**config.mk**
```make
export PLATFORM = asap7
export DESIGN_NAME = lifo_stack_param
export DESIGN_NICKNAME = d
export VERILOG_FILES = /design/src/rtl/lifo_stack_pkg.sv /design/src/rtl/lifo_mod_ptr.sv /design/src/rtl/lifo_stack_param.sv
export SDC_FILE = /design/constraint.sdc
export NUM_CORES = 1
export LEC_CHECK = 0
export ABC_AREA = 1
export BUFFER_PORTS_ARGS = -buffer_cell BUFx2_ASAP7_75t_R
export CAP_MARGIN = 10
export CORE_MARGIN = 2
export CORE_UTILIZATION = 35
export CORNER = BC
export DETAILED_ROUTE_END_ITERATION = 10
export PLACE_DENSITY = 0.57
export SYNTH_ARGS = -nofsm -noshare
export SYNTH_HDL_FRONTEND = slang
export SYNTH_SLANG_ARGS = --single-unit
```
**constraint.sdc**
```tcl
# times in ps, capacitances in fF
create_clock -name CLK -period 530 [get_ports CLK]
set_clock_uncertainty 15 [all_clocks]
set_input_delay 53 -clock CLK [delete_from_list [all_inputs] [get_ports CLK]]
set_output_delay 53 -clock CLK [all_outputs]
set_load 2 [all_outputs]
```
**src/rtl/lifo_stack_pkg.sv**
```systemverilog
// Shared command encoding for the parameterised LIFO stack.
package lifo_stack_pkg;

    typedef enum logic [1:0] {
        CMD_NOP  = 2'b00,
        CMD_PUSH = 2'b01,
        CMD_POP  = 2'b10,
        CMD_GET  = 2'b11
    } cmd_e;

endpackage

```
**src/rtl/lifo_mod_ptr.sv**
```systemverilog
// Modulo-DEPTH pointer arithmetic: ptr_out = (ptr_in +/- offset) mod DEPTH.
// ptr_in must already be below DEPTH; offsets of DEPTH or more act as zero.
module lifo_mod_ptr #(
    parameter int DEPTH = 5,
    parameter int OW    = 1,
    parameter int PW    = $clog2(DEPTH)
) (
    input  logic [PW-1:0] ptr_in,
    input  logic [OW-1:0] offset,
    input  logic          sub,
    output logic [PW-1:0] ptr_out
);

    // One spare bit above the wider operand keeps ptr + DEPTH from overflowing.
    localparam int EW = ((PW > OW) ? PW : OW) + 1;

    logic [EW-1:0] base;
    logic [EW-1:0] off;
    logic [EW-1:0] res;

    always_comb begin
        base = EW'(ptr_in);
        off  = (EW'(offset) >= EW'(DEPTH)) ? '0 : EW'(offset);
        res  = '0;
        if (sub) begin
            if (off > base) begin
                res = base + EW'(DEPTH) - off;
            end else begin
                res = base - off;
            end
        end else begin
            res = base + off;
            if (res >= EW'(DEPTH)) begin
                res = res - EW'(DEPTH);
            end
        end
        ptr_out = res[PW-1:0];
    end

endmodule

```
**src/rtl/lifo_stack_param.sv**
```systemverilog
// Circular-buffer LIFO with PUSH/POP/GET commands and a one-deep output register
// guarded by a valid/ready handshake.
module lifo_stack_param
    import lifo_stack_pkg::*;
#(
    parameter int WIDTH = 4,
    parameter int DEPTH = 5,
    parameter int WRAP  = 1,
    parameter int IW    = $clog2(DEPTH),
    parameter int CW    = $clog2(DEPTH + 1)
) (
    input  logic             CLK,
    input  logic             RESET,
    input  logic [1:0]       CMD,
    input  logic             CMD_VALID,
    output logic             CMD_READY,
    input  logic [WIDTH-1:0] DIN,
    input  logic [IW-1:0]    INDEX,
    output logic [WIDTH-1:0] DOUT,
    output logic             DOUT_VALID,
    input  logic             DOUT_READY,
    output logic [CW-1:0]    COUNT,
    output logic             FULL,
    output logic             EMPTY,
    output logic             ERR
);

    logic [WIDTH-1:0] mem [DEPTH];

    logic [IW-1:0]    top_q, top_d;
    logic [CW-1:0]    count_q, count_d;
    logic [WIDTH-1:0] dout_q, dout_d;
    logic             dout_valid_q, dout_valid_d;
    logic             err_q, err_d;
    logic             wr_en;
    logic             accept;
    logic             full, empty;
    logic [IW-1:0]    top_step;
    logic [IW-1:0]    get_addr;
    cmd_e             cmd;

    assign cmd       = cmd_e'(CMD);
    assign full      = (count_q == CW'(DEPTH));
    assign empty     = (count_q == '0);
    assign CMD_READY = !dout_valid_q || DOUT_READY;
    assign accept    = CMD_VALID && CMD_READY;

    // Neighbouring slot of the top: above it for PUSH, below it for POP.
    lifo_mod_ptr #(.DEPTH(DEPTH), .OW(1)) u_top_ptr (
        .ptr_in (top_q),
        .offset (1'b1),
        .sub    (cmd == CMD_POP),
        .ptr_out(top_step)
    );

    lifo_mod_ptr #(.DEPTH(DEPTH), .OW(IW)) u_get_ptr (
        .ptr_in (top_q),
        .offset (INDEX),
        .sub    (1'b1),
        .ptr_out(get_addr)
    );

    always_comb begin
        top_d        = top_q;
        count_d      = count_q;
        dout_d       = dout_q;
        dout_valid_d = dout_valid_q && !DOUT_READY;
        err_d        = 1'b0;
        wr_en        = 1'b0;
        if (accept) begin
            case (cmd)
                CMD_PUSH: begin
                    if (full && (WRAP == 0)) begin
                        err_d = 1'b1;
                    end else begin
                        // When full the slot above top is the oldest entry, so it is overwritten.
                        top_d = top_step;
                        wr_en = 1'b1;
                        if (!full) begin
                            count_d = count_q + CW'(1);
                        end
                    end
                end
                CMD_POP: begin
                    if (empty) begin
                        err_d = 1'b1;
                    end else begin
                        dout_d       = mem[top_q];
                        dout_valid_d = 1'b1;
                        top_d        = top_step;
                        count_d      = count_q - CW'(1);
                    end
                end
                CMD_GET: begin
                    if (CW'(INDEX) >= count_q) begin
                        err_d = 1'b1;
                    end else begin
                        dout_d       = mem[get_addr];
                        dout_valid_d = 1'b1;
                    end
                end
                default: ;
            endcase
        end
    end

    always_ff @(posedge CLK) begin
        if (RESET) begin
            top_q        <= '0;
            count_q      <= '0;
            dout_q       <= '0;
            dout_valid_q <= 1'b0;
            err_q        <= 1'b0;
        end else begin
            top_q        <= top_d;
            count_q      <= count_d;
            dout_q       <= dout_d;
            dout_valid_q <= dout_valid_d;
            err_q        <= err_d;
        end
    end

    always_ff @(posedge CLK) begin
        if (!RESET && wr_en) begin
            mem[top_step] <= DIN;
        end
    end

    assign DOUT       = dout_q;
    assign DOUT_VALID = dout_valid_q;
    assign COUNT      = count_q;
    assign FULL       = full;
    assign EMPTY      = empty;
    assign ERR        = err_q;

endmodule

```
Word level (Yosys, flattened, before mapping)
Memories as Yosys holds them, arrays and structs flattened. A register that Yosys moved wholly into a read port is not among the register bits.
Index checks and enable logic that the tools add are counted.
{"block": "totals", "regBits": 12, "input_bits": 13, "out_inout_bits": 12, "elab_cells": 68, "ramBits": 20, "memories": 1}
{"block": "classes", "mux": 26, "magnitude_cmp": 5, "addsub": 9, "eq_ne": 7, "n_bitwise": 1, "reduce_logical": 14}
{"memory": "mem", "depth": 5, "width": 4, "rd": 2, "rd_ports_with_merged_regs": 1, "wr": 1, "line": "lifo_stack_param.sv:28", "rtl": "logic [WIDTH-1:0] mem [DEPTH];"}
{"operator": "$mux W3", "count": 10}
{"operator": "$pmux W3 S2", "count": 2}
{"operator": "$mux W1", "count": 9}
{"operator": "$sub A3 B1 Y3 const B", "count": 3}
{"operator": "$mux W4", "count": 2}
{"operator": "$pmux W4 S2", "count": 1}
{"operator": "$reduce_and A4 Y1", "count": 2}
{"operator": "$ne A2 B2 Y1 const B", "count": 3}
{"operator": "$sub A3 B3 Y3", "count": 2}
{"operator": "$add A3 B1 Y4 const B", "count": 1}
{"operator": "$eq A2 B2 Y1 const B", "count": 2}
{"operator": "$ge A4 B3 Y1 const B", "count": 1}
{"operator": "$gt A4 B3 Y1", "count": 1}
{"operator": "$pmux W1 S2", "count": 2}
{"operator": "$reduce_bool A2 Y1", "count": 2}
{"operator": "$add A3 B1 Y3 const B", "count": 1}
{"operator": "$add A3 B3 Y3 const B", "count": 1}
{"operator": "$eq A3 B3 Y1 const B", "count": 1}
{"operator": "$ge A3 B3 Y1", "count": 1}
{"operator": "$ge A3 B3 Y1 const B", "count": 1}
{"operator": "$gt A1 B3 Y1 const A", "count": 1}
{"operator": "$logic_and A1 B1 Y1", "count": 3}
{"operator": "$logic_not A1 Y1", "count": 3}
{"operator": "$logic_not A3 Y1", "count": 1}
{"operator": "other kinds (6)", "count": 6}

Depth between registers and ports, before layout
Gate-level depths: netlist of the first run.
{"block": "logic_depth", "ltp_word": 8, "mapped_depth": 15, "ltp_nobuf": 14}

By module
Synthesis of the first run repeated with hierarchy kept, for this count alone.
{"block": "hier_totals", "hier_cells": 411, "area_unflattened_um2": 47.195}
{"module": "lifo_stack_param", "seq_area_each_um2": 10.206, "area_per_inst_um2": 34.861, "cells_each": 301, "instances": 1}
{"module": "lifo_mod_ptr (u_get_ptr)", "seq_area_each_um2": 0.000, "area_per_inst_um2": 7.859, "cells_each": 73, "instances": 1}
{"module": "lifo_mod_ptr (u_top_ptr)", "seq_area_each_um2": 0.000, "area_per_inst_um2": 4.476, "cells_each": 37, "instances": 1}

Least setup slack after synthesis of the first run
No wires, ideal clock.
{"block": "synth_path", "kind": "input to register", "start": "input INDEX[1]", "end": "register dout_q[0], in the netlist DOUT[0]", "path_stages": 13, "t_required_ps": 499.7, "n_path_buf": 2, "setup_ps": 15.3, "t_arrival_ps": 301.9, "setup_slack_ps": 197.7, "cell_sequence": "BUFx6f -> OR4x2 -> NAND2x2 -> AOI21x1 -> OAI21x1 -> INVx1 -> FAx1 -> BUFx2 -> INVx1 -> OAI21x1 -> NAND2x1 -> OAI21x1 -> AOI21x1"}
{"block": "synth_via", "elab_chain_cells": 7, "word_cells_on_any_way": 12, "cone_classes": "add/sub: 2; order compare: 3; eq/ne: 1; mux: 4; reduce/logical: 1; memory: 1"}
{"item": "start, declared", "line": "lifo_stack_param.sv:18", "rtl": "input logic [IW-1:0] INDEX,"}
{"item": "$ge A3 B3 Y1", "line": "lifo_mod_ptr.sv:23", "rtl": "off = (EW'(offset) >= EW'(DEPTH)) ? '0 : EW'(offset);"}
{"item": "$mux W3", "line": "lifo_mod_ptr.sv:23"}
{"item": "$gt A4 B3 Y1, or another cell as far along", "line": "lifo_mod_ptr.sv:26", "rtl": "if (off > base) begin"}
{"item": "$mux W3", "line": "lifo_mod_ptr.sv:26"}
{"item": "$mem_v2 Z5 W4"}
{"item": "$mux W4", "line": "lifo_stack_param.sv:95", "rtl": "if (CW'(INDEX) >= count_q) begin"}
{"item": "$pmux W4 S2", "line": "lifo_stack_param.sv:71", "rtl": "case (cmd)"}
{"item": "end signal, assigned", "line": "lifo_stack_param.sv:117", "rtl": "dout_q <= dout_d;"}
{"item": "end, declared", "line": "lifo_stack_param.sv:32", "rtl": "logic [WIDTH-1:0] dout_q, dout_d;"}
Parallel ways exist; a longest one is shown, timed or not. The select of a mux whose other input is x is not followed.
A chain may end at the register's enable or synchronous reset.

Worst setup path in the final report of the first run
{"block": "layout_path", "start": "register top_q[0]", "end": "register dout_q[0], in the netlist DOUT[0]"}
{"block": "layout_via", "elab_chain_cells": 6, "word_cells_on_any_way": 8, "cone_classes": "add/sub: 3; order compare: 1; mux: 3; memory: 1"}
{"item": "start, declared", "line": "lifo_stack_param.sv:30", "rtl": "logic [IW-1:0] top_q, top_d;"}
{"item": "start signal, assigned", "line": "lifo_stack_param.sv:115", "rtl": "top_q <= top_d;"}
{"item": "$add A3 B3 Y3", "line": "lifo_mod_ptr.sv:27", "rtl": "res = base + EW'(DEPTH) - off;"}
{"item": "$sub A3 B3 Y3", "line": "lifo_mod_ptr.sv:27"}
{"item": "$mux W3 *", "line": "lifo_mod_ptr.sv:26"}
{"item": "$mem_v2 Z5 W4 *"}
{"item": "$mux W4 *", "line": "lifo_stack_param.sv:95"}
{"item": "$pmux W4 S2 *", "line": "lifo_stack_param.sv:71"}
Every way passes the cells marked *; elsewhere a longest branch is shown, timed or not. The select of a mux whose other input is x is not followed.

==> results of run 1 <==
## cells in the final DEF (no fill, tap or decap)
master and instances:
INVx1 54, AO21x1 46, DFFHQNx1 35, NOR2x1 35, BUFx2 29, AOI21x1 27
NAND2x1 17, OAI21x1 17, OA21x2 15, AND3x1 12, AND2x2 7, OA211x2 6
INVx2 3, NOR2x2 2, NAND3x1 2, AOI22x1 2, AO221x1 2, XOR2x2 2
OR4x2 1, AO21x2 1, NAND2x2 1, OAI22x1 1, AOI211x1 1, OR3x1 1
AND5x1 1, OR4x1 1, FAx1 1, BUFx4f 1, INVx5 1, BUFx24 1
BUFx3 1
## layer usage
| metal | routed length, um | global-route usage [%] | share of wire, % | vias up |
|---|---|---|---|---|
| M5 | 9 | 0.9603 | 1.4 | 0 |
| M1 | - | - | - | 1037 |
| M4 | 40 | 1.245 | 6.0 | 12 |
| M7 | 0 | 0 | 0 | - |
| M6 | 0 | 0 | 0 | 0 |
| M3 | 296 | 7.834 | 45 | 84 |
| M2 | 317 | 10.99 | 48 | 1316 |
## power groups by stage
| stage | Sequential [mW] | Clock [mW] | Combinational (mW) |
|---|---|---|---|
| 2_1_floorplan | 0.148 | 0 | 0.108 |
| 5_1_grt | 0.151 | 0.0872 | 0.125 |
| 3_3_place_gp | 0.154 | 0 | 0.118 |
| 6_report | 0.150 | 0.0826 | 0.118 |
| 3_5_place_dp | 0.154 | 0 | 0.118 |
| 4_1_cts | 0.150 | 0.0836 | 0.119 |
## worst max-delay path: stages (launching register included)
cell	delay [ps]
DFFHQNx1	67
INVx1	32
NOR2x1	16
AOI21x1	16
NAND2x2	11
AOI21x1	14
OAI21x1	31
INVx1	19
FAx1	32
BUFx3	22
INVx1	22
OAI21x1	13
NAND2x1	12
OAI21x1	9
AOI21x1	9
## cell families (layout without fill, tap and decap cells)
group / after synthesis / after routing / share of synthesized area, %
adders and majority gates: 1 / 1 / 0.6027
xor gates and xnor gates: 2 / 2 / 0.9471
buffers and inverters: 65 / 90 / 9.901
DFF: 35 / 35 / 30.13
and+or+nand+nor: 80 / 80 / 21.83
AOI/OAI and AO/OA: 118 / 118 / 36.59
## final cells by class
class / count / area (um2) / share of cell area [%]
clock buffers: 7 / 0.9185 / 2.420
clock inverters: 1 / 0.1021 / 0.2689
inverters: 57 / 2.537 / 6.685
multi-input cells: 201 / 20.31 / 53.52
flip-flops and latches: 35 / 10.21 / 26.89
well taps: 70 / 2.041 / 5.378
repair buffers: 25 / 1.837 / 4.841
## state kept, by name, summed over array words and instances (netlist names), named ones only
| signal | flops |
|---|---|
| COUNT | 3 |
| DOUT | 4 |
| DOUT_VALID | 1 |
| ERR | 1 |
| mem | 20 |
| top_q | 3 |
## how the worst min path moves through the flow
stage | depth (start not counted) | start | to
6_report | 2 | DIN[3] | mem[0][3]$_DFFE_PP_
4_1_cts | 2 | DIN[3] | mem[0][3]$_DFFE_PP_
3_3_place_gp | 2 | DOUT[1]$_SDFFE_PP0P_ | DOUT[1]$_SDFFE_PP0P_
5_1_grt | 2 | DIN[3] | mem[0][3]$_DFFE_PP_
2_1_floorplan | 2 | DOUT[0]$_SDFFE_PP0P_ | DOUT[0]$_SDFFE_PP0P_
3_5_place_dp | 2 | DOUT[3]$_SDFFE_PP0P_ | DOUT[3]$_SDFFE_PP0P_
## per-stage QoR
stage | cells | hold WS, ps | utilization, % | total power [mW]
final | 396 | 10.67 | 41.09 | 0.3504
after global routing | 396 | 8.739 | 41.09 | 0.3632
after CTS | 396 | 10.27 | 41.09 | 0.3520
after detailed placement | 388 | 30.24 | 39.98 | 0.2721
after global placement | 388 | 30.39 | 39.98 | 0.2719
after floorplan | 301 | 28.99 | - | 0.2563
==> impl_metrics.csv, run 1 <==
group,metric,value,unit
clock_tree,cts_buffers,5,
timing,period_needed,352.5,ps
setup_path,cp.required,546,ps
power_and_ir_drop,swShare,35.12,%
synthesis,synth_fp_nets,315,
setup_path,endpoint,"DOUT[0]$_SDFFE_PP0P_",
route,first_pass_iters,3,
clock_tree,path_clk_slew,29,ps
setup_path,cp-startpoint,"top_q[0]$_SDFFE_PP0P_",
timing,slew_violations,0,
clock_tree,postCtsHoldBufs,0,
floorplan,die_w,13.84,um
synthesis,yosysWarnings,1,
setup_path,cp-start-kind,"register",
synthesis,ys_seq_area_share,30.13,%
layout,n_antenna_cell,0,
timing,rsz0062_at_grt,"no",
timing,post-route-period-util,66.51,%
synthesis,yosys.area.top_type,"DFFHQNx1",
setup_path,crit_fanout,9,
power_and_ir_drop,seqPwrFrac,42.7,%
route,drtIter0Drc,49,
floorplan,dieArea,191.5,um2
floorplan,initial_core_util,36.67,%
power_and_ir_drop,p_comb_share,33.8,%
clock_tree,cts.htree.levels,2,
setup_path,critical_path_arrival,369,ps
outcome,status,"finished, final reports clean",
clock_tree,cts_setup_buffers,0,
floorplan,core_area,92.36,um2
global_route,grt_max_degree,13,
synthesis,synthArstFlopShare,0,%
min_path,min_path_type,"input port to register",
setup_path,timing.rr.end,"DOUT[0]$_SDFFE_PP0P_",
clock_tree,cts-root-buf,"BUFx2",
layout,drive_gt1_share,21.78,%
global_route,track_usage,4.325,%
power_and_ir_drop,clkPwrFrac,23.6,%
setup_path,critical_path_class,"register to register",
run,cap_violations,0,
timing,fmax,2837,MHz
placement,pre_cts_slack,171.8,ps
clock_tree,cts_tree,"built",
power_and_ir_drop,p_leak,21.66,nW
layout,areaGrowthSynthToFinish,12.05,%
setup_path,reg2reg_from,"top_q[0]$_SDFFE_PP0P_",
route,vias,2449,
synthesis,avgSynthCellArea,0.1125,um2
layout,layout.nets,339,
floorplan,rows,35,
power_and_ir_drop,ir_worst_vdd,1.879,mV
power_and_ir_drop,p_int,0.2273,mW
floorplan,die_h,13.84,um
layout,fillers,493,
route,drcViolationCount,0,
timing,fin_ws,177.5,ps
global_route,grt_overflow,0,
route,wl_per_cell,1.677,um
synthesis,synth_area_leaders,"DFFHQNx1 30%, AO21x1 12%, AOI21x1 9.3%, NOR2x1 9.0%, INVx1 7.0%",
power_and_ir_drop,power_density,9234,nW/um2
setup_path,setup.worst_path.end_class,"register",
route,routed_via_density,6.184,
synthesis,syn-cell-area,33.87,um2
clock_tree,cts_sinks,35,
synthesis,synth_most_common_cell,"INVx1",
synthesis,yosysTopAreaCellShare,30.13,%
route,ant_nets,0,
placement,dpl_cell_area,36.93,um2
timing,worstMarginPinSlew,73.31,ps
power_and_ir_drop,p_sw,0.1231,mW
route,postRouteWirelength,664,um
placement,place.gp.congestion,0.5798,
timing,setup_violations,0,
timing,hold_viol_final,0,
clock_tree,insertion_delay,40,ps
synthesis,synthCells,301,
layout,postLayoutCellArea,37.95,um2
synthesis,ys_types,29,
global_route,grt_pass1_vias,2287,
clock_tree,cts.repair.resized,0,
timing,finalSetupTns,0,ps
synthesis,ys_seq_elements,35,
clock_tree,cts_buffer_depth,2,
synthesis,synth_common_cells,"54 x INVx1, 46 x AO21x1, 35 x DFFHQNx1, 35 x NOR2x1, 27 x AOI21x1",
setup_path,reg2regPathDepth,14,
floorplan,io_pins,25,
placement,portBuffers,24,
synthesis,synth_flop_cell,"DFFHQNx1",
global_route,grt_pass1_wl,1100,um
timing,relSlewSlack,77.09,%
setup_path,reg2reg_slack,178,ps
placement,hpwl,555.9,um
No activity file was read; power rests on OpenSTA's default activity.
==> inputs of run 2 (changes only) <==
Settings changed: ABC_AREA 1 to 0, PLACE_DENSITY 0.57 to 0.58.
Clock period 530 ps to 310 ps, I/O delays scaled along.
==> impl_metrics.csv, run 2 <==
group,metric,value,unit
route,ant_nets,0,
route,dr_wl_m3,358,um
setup_path,cp.required,328,ps
synthesis,synth_flop_cell,"DFFHQNx1",
outcome,status,"finished, final reports clean",
layout,n_antenna_cell,0,
timing,hold_viol_final,0,
power_and_ir_drop,swShare,34.63,%
layout,fillers,577,
clock_tree,cts-root-buf,"BUFx2",
setup_path,cp-start-kind,"register",
timing,rsz0062_at_grt,"no",
floorplan,io_pins,25,
layout,layout.nets,360,
global_route,grt_pass1_vias,2587,
placement,place.gp.congestion,0.5670,
clock_tree,cts_sinks,35,
synthesis,yosysWarnings,1,
route,wl_per_cell,1.850,um
clock_tree,insertion_delay,41,ps
placement,hpwl,619.5,um
floorplan,initial_core_util,36.38,%
layout,largest_reg_flops,20,
power_and_ir_drop,power_density,11610,nW/um2
synthesis,synth_fp_nets,335,
route,vias,2841,
placement,dp.cells,407,
timing,post-route-period-util,95.87,%
route,first_pass_iters,4,
timing,hold_ws,4.479,ps
clock_tree,cts_setup_buffers,0,
power_and_ir_drop,seqPwrFrac,49.1,%
power_and_ir_drop,p_int,0.3093,mW
route,routed_via_density,6.748,
route,drtIter0Drc,84,
floorplan,core_area,102.0,um2
timing,finalSetupTns,0,ps
floorplan,dieArea,204.3,um2
run,cap_violations,0,
power_and_ir_drop,p_comb_share,29.4,%
placement,portBuffers,24,
timing,setup_violations,0,
setup_path,crit_fanout,16,
layout,layout_common_cells,"37 x INVx1, 37 x NAND2x1, 37 x AO21x1, 35 x DFFHQNx1, 35 x BUFx2",
synthesis,synth_most_common_cell,"INVx1",
global_route,track_usage,4.659,%
timing,period_needed,297.2,ps
layout,areaGrowthSynthToFinish,9.865,%
route,postRouteWirelength,779,um
clock_tree,postCtsHoldBufs,6,
clock_tree,path_clk_slew,31,ps
clock_tree,cts_buffer_depth,2,
timing,fmax,3365,MHz
setup_path,setup.worst_path.end_class,"register",
setup_path,critical_path_arrival,315,ps
timing,worstMarginPinSlew,99.58,ps
global_route,grt_overflow,0,
layout,drive_gt1_share,33.72,%
layout,stdcell_count,421,
synthesis,yosys.area.top_type,"DFFHQNx1",
route,wl_m2,349,um
layout,largest_register,"mem",
synthesis,ys_types,35,
synthesis,avgSynthCellArea,0.1156,um2
floorplan,die_h,14.29,um
power_and_ir_drop,clkPwrFrac,21.5,%
synthesis,ys_seq_elements,35,
clock_tree,cts_buffers,5,
clock_tree,cts_tree,"built",
synthesis,yosysTopAreaCellShare,27.52,%
timing,slew_violations,0,
clock_tree,cts.repair.resized,0,
synthesis,syn-cell-area,37.09,um2
power_and_ir_drop,ir_worst_vdd,2.875,mV
clock_tree,cts.htree.levels,2,
timing,relSlewSlack,68.88,%
setup_path,critical_path_class,"register to register",
route,drcViolationCount,0,
power_and_ir_drop,p_sw,0.1638,mW
min_path,min_path_type,"input port to register",
synthesis,synth_area_leaders,"DFFHQNx1 28%, AO21x1 8.7%, NAND2x1 8.7%, OA21x2 6.6%, INVx1 4.5%",
global_route,grt_max_degree,17,
synthesis,synthArstFlopShare,0,%
global_route,grt_pass1_wl,1283,um
synthesis,synthCells,321,
route,route.m4.wl,47,um
floorplan,rows,37,
synthesis,synth_common_cells,"38 x INVx1, 37 x AO21x1, 37 x NAND2x1",
floorplan,die_w,14.29,um
power_and_ir_drop,p_leak,26.11,nW
synthesis,ys_seq_area_share,27.52,%
run 2: cell count changes after synthesis, moves of 9 or more:
cell	previous run	this run
AO21x1	46	37
AOI21x1	27	2
INVx1	54	38
NAND2x1	17	37
NOR2x1	35	15
OA21x2	15	24
OR5x1	0	9
run 2: critical path, stage by stage, from the launching register on:
cell      delay (ps)
DFFHQNx1          45
BUFx6f            22
NAND2x1           16
INVx1              7
AO32x1            22
AND3x1            15
FAx1              28
BUFx3             23
INVx2             16
NAND2x1           10
AO32x1            19
AND4x1            25
OA31x2            22
run 2: final timing paths:
check | cells after the start | from | to | slack [ps]
hold / removal | 3 | DIN[1] | mem[2][1]$_DFFE_PP_ | 4
hold reg to reg | 2 | mem[0][0]$_DFFE_PP_ | mem[0][0]$_DFFE_PP_ | 31
setup / recovery | 12 | top_q[2]$_SDFFE_PP0P_ | DOUT[2]$_SDFFE_PP0P_ | 13
setup reg to reg | 12 | top_q[2]$_SDFFE_PP0P_ | DOUT[2]$_SDFFE_PP0P_ | 13
run 2: power by group through the flow:
stage	combinational, mW	clock [mW]	sequential, mW
4_1_cts	0.139	0.103	0.233
2_1_floorplan	0.126	0	0.233
3_5_place_dp	0.137	0	0.239
5_1_grt	0.147	0.109	0.234
6_report	0.139	0.102	0.232
3_3_place_gp	0.137	0	0.239
run 2: cell families after synthesis:
| kind of cell | share of synthesized area, % |
|---|---|
| adders and majority gates | 0.9041 |
| DFF | 27.52 |
| buffers and inverters | 11.20 |
| xor gates and xnor gates | 1.730 |
| and+or+nand+nor | 31.64 |
| AOI/OAI and AO/OA | 27.00 |
run 2: metrics by stage:
step	utilization, %	setup slack, ps	power (mW)	cell area, um2
after floorplan	-	2.507	0.3589	37.11
after global placement	38.90	16.24	0.3761	39.66
after detailed placement	38.90	14.59	0.3766	39.66
after CTS	39.97	14.46	0.4753	40.75
after global routing	39.97	2.556	0.4902	40.75
final	39.97	12.80	0.4731	40.75
run 2: final cells by class:
cell class,instances,area [um2],area share (%)
clock buffers,5,0.3645,0.8945
clock inverters,3,0.2916,0.7156
inverters,41,1.881,4.615
multi-input cells,223,22.73,55.78
flip-flops and latches,35,10.21,25.04
well taps,74,2.158,5.295
repair buffers,40,3.120,7.657
run 2: layer usage:
layer,part of all wire [%],track usage [%]
M6,0,0
M4,6.0,0.8898
M7,0,0
M3,46,8.847
M5,3.2,1.452
M2,45,11.37
==> inputs of run 3 (changes only) <==
Settings changed: BUFFER_PORTS_ARGS -buffer_cell BUFx2_ASAP7_75t_R to -buffer_cell BUFx4_ASAP7_75t_R.
==> impl_metrics.csv, run 3 (synthesis gave the netlist of run 2 again) <==
group,metric,value,unit
route,wl_m2,356,um
placement,place.gp.congestion,0.5475,
layout,postLayoutCellArea,42.38,um2
global_route,grt_max_degree,17,
route,wl_per_cell,1.849,um
clock_tree,cts_sinks,35,
placement,dpl_cell_area,40.36,um2
layout,fillers,539,
timing,hold_viol_final,0,
route,drcViolationCount,0,
placement,portBuffers,24,
clock_tree,cts-root-buf,"BUFx2",
layout,largest_reg_flops,20,
timing,post-route-period-util,95.39,%
setup_path,critical_path_arrival,313,ps
layout,seq_area,10.21,um2
floorplan,die_h,14.29,um
clock_tree,cts.htree.levels,2,
route,dr_wl_m3,362,um
min_path,hold_start,"DIN[2]",
timing,rsz0062_at_grt,"no",
floorplan,rows,37,
setup_path,crit_fanout,16,
placement,hpwl,622.4,um
global_route,grt_pass1_wl,1271,um
layout,stdcell_count,423,
route,routed_via_density,6.612,
floorplan,die_w,14.29,um
layout,drive_gt1_share,34.10,%
setup_path,reg2reg_from,"top_q[2]$_SDFFE_PP0P_",
power_and_ir_drop,p_leak,28.03,nW
floorplan,initial_core_util,36.38,%
global_route,grt_overflow,0,
clock_tree,cts_buffers,5,
setup_path,reg2regPathDepth,12,
layout,layout.nets,362,
clock_tree,path_clk_slew,30,ps
min_path,min_to,"mem[3][2]$_DFFE_PP_",
setup_path,reg2reg_slack,14,ps
route,drtIter0Drc,35,
setup_path,setup.worst_path.end_class,"register",
floorplan,core_area,102.0,um2
layout,areaGrowthSynthToFinish,14.27,%
layout,largest_register,"mem",
global_route,track_usage,4.623,%
timing,fmax,3382,MHz
timing,relSlewSlack,68.66,%
layout,multi_input_area,22.73,um2
global_route,grt_pass1_vias,2611,
timing,finalSetupTns,0,ps
floorplan,dieArea,204.3,um2
route,postRouteWirelength,782,um
clock_tree,insertion_delay,41,ps
run,cap_violations,0,
route,first_pass_iters,3,
outcome,status,"finished, final reports clean",
placement,dp.cells,407,
clock_tree,cts_buffer_depth,2,
route,ant_nets,0,
floorplan,io_pins,25,
min_path,worst_hold_path.num_cells,3,
setup_path,cp-start-kind,"register",
timing,period_needed,295.7,ps
setup_path,critical_path_class,"register to register",
setup_path,timing.rr.end,"DOUT[1]$_SDFFE_PP0P_",
setup_path,cp.required,327,ps
min_path,min_path_type,"input port to register",
power_and_ir_drop,power,0.5605,mW
route,vias,2797,
timing,worstMarginPinSlew,100.3,ps
power_and_ir_drop,ir_worst_vdd,3.999,mV
layout,post-route-util,41.57,%
power_and_ir_drop,power_density,13220,nW/um2
clock_tree,cts_tree,"built",
layout,layout_common_cells,"37 x INVx1, 37 x NAND2x1, 37 x AO21x1, 35 x DFFHQNx1",
timing,setup_violations,0,
route,route.m4.wl,40,um
layout,n_antenna_cell,0,
timing,slew_violations,0,
## run 3: worst max-delay path: stages, from the launching register on
cell and delay [ps]:
DFFHQNx1 44, BUFx6f 21, NAND2x1 18, INVx1 7, AO32x1 23, AND3x1 16, FAx1 28, BUFx3 21
INVx2 14, NAND2x1 10, AO32x1 19, AND4x1 24, OA31x2 22
## run 3: layout make-up
cell class / count / area share [%]
well taps: 74 / 5.091
clock buffers: 7 / 2.924
repair buffers: 42 / 9.563
inverters: 41 / 4.438
clock inverters: 1 / 0.2752
flip-flops and latches: 35 / 24.08
multi-input cells: 223 / 53.63
## run 3: timing repair
action,in CTS,in global routing
endpoints found under the setup margin,0,1
gates resized for setup,0,0
setup buffers,0,2
hold buffers,6,0
endpoints found under the hold margin,23,0
## run 3: metal layers
layer  share of wire (%)  up-vias  track usage (%)
M6                     0        0                0
M5                   2.9        0            1.433
M7                     0        -                0
M3                    46      109            8.948
M2                    46     1510            11.16
M1                     -     1161                -
M4                   5.1       17           0.8141
## run 3: how the worst max path moves through the flow
stage	startpoint	to	slack, ps	depth (start not counted)
2_1_floorplan	top_q[0]$_SDFFE_PP0P_	DOUT[0]$_SDFFE_PP0P_	3	13
3_3_place_gp	INDEX[2]	DOUT[1]$_SDFFE_PP0P_	13	13
3_5_place_dp	INDEX[2]	DOUT[1]$_SDFFE_PP0P_	11	13
4_1_cts	top_q[2]$_SDFFE_PP0P_	DOUT[1]$_SDFFE_PP0P_	12	12
5_1_grt	top_q[2]$_SDFFE_PP0P_	DOUT[1]$_SDFFE_PP0P_	5	12
6_report	top_q[2]$_SDFFE_PP0P_	DOUT[1]$_SDFFE_PP0P_	14	12
## run 3: metrics by stage
| step | setup slack, ps | hold WS (ps) |
|---|---|---|
| floorplan | 2.507 | 19.58 |
| global placement | 12.88 | 30.13 |
| detailed placement | 10.79 | 30.05 |
| CTS | 11.82 | 5.878 |
| global route | 4.732 | 5.619 |
| finish | 14.28 | 6.535 |
## run 3: power by group
part           internal, mW  switching (mW)  leakage [nW]
Clock                 0.111          0.0711          1.23
Combinational        0.0810          0.0656          21.7
Sequential            0.205          0.0268          5.13
Total                 0.397           0.164          28.0
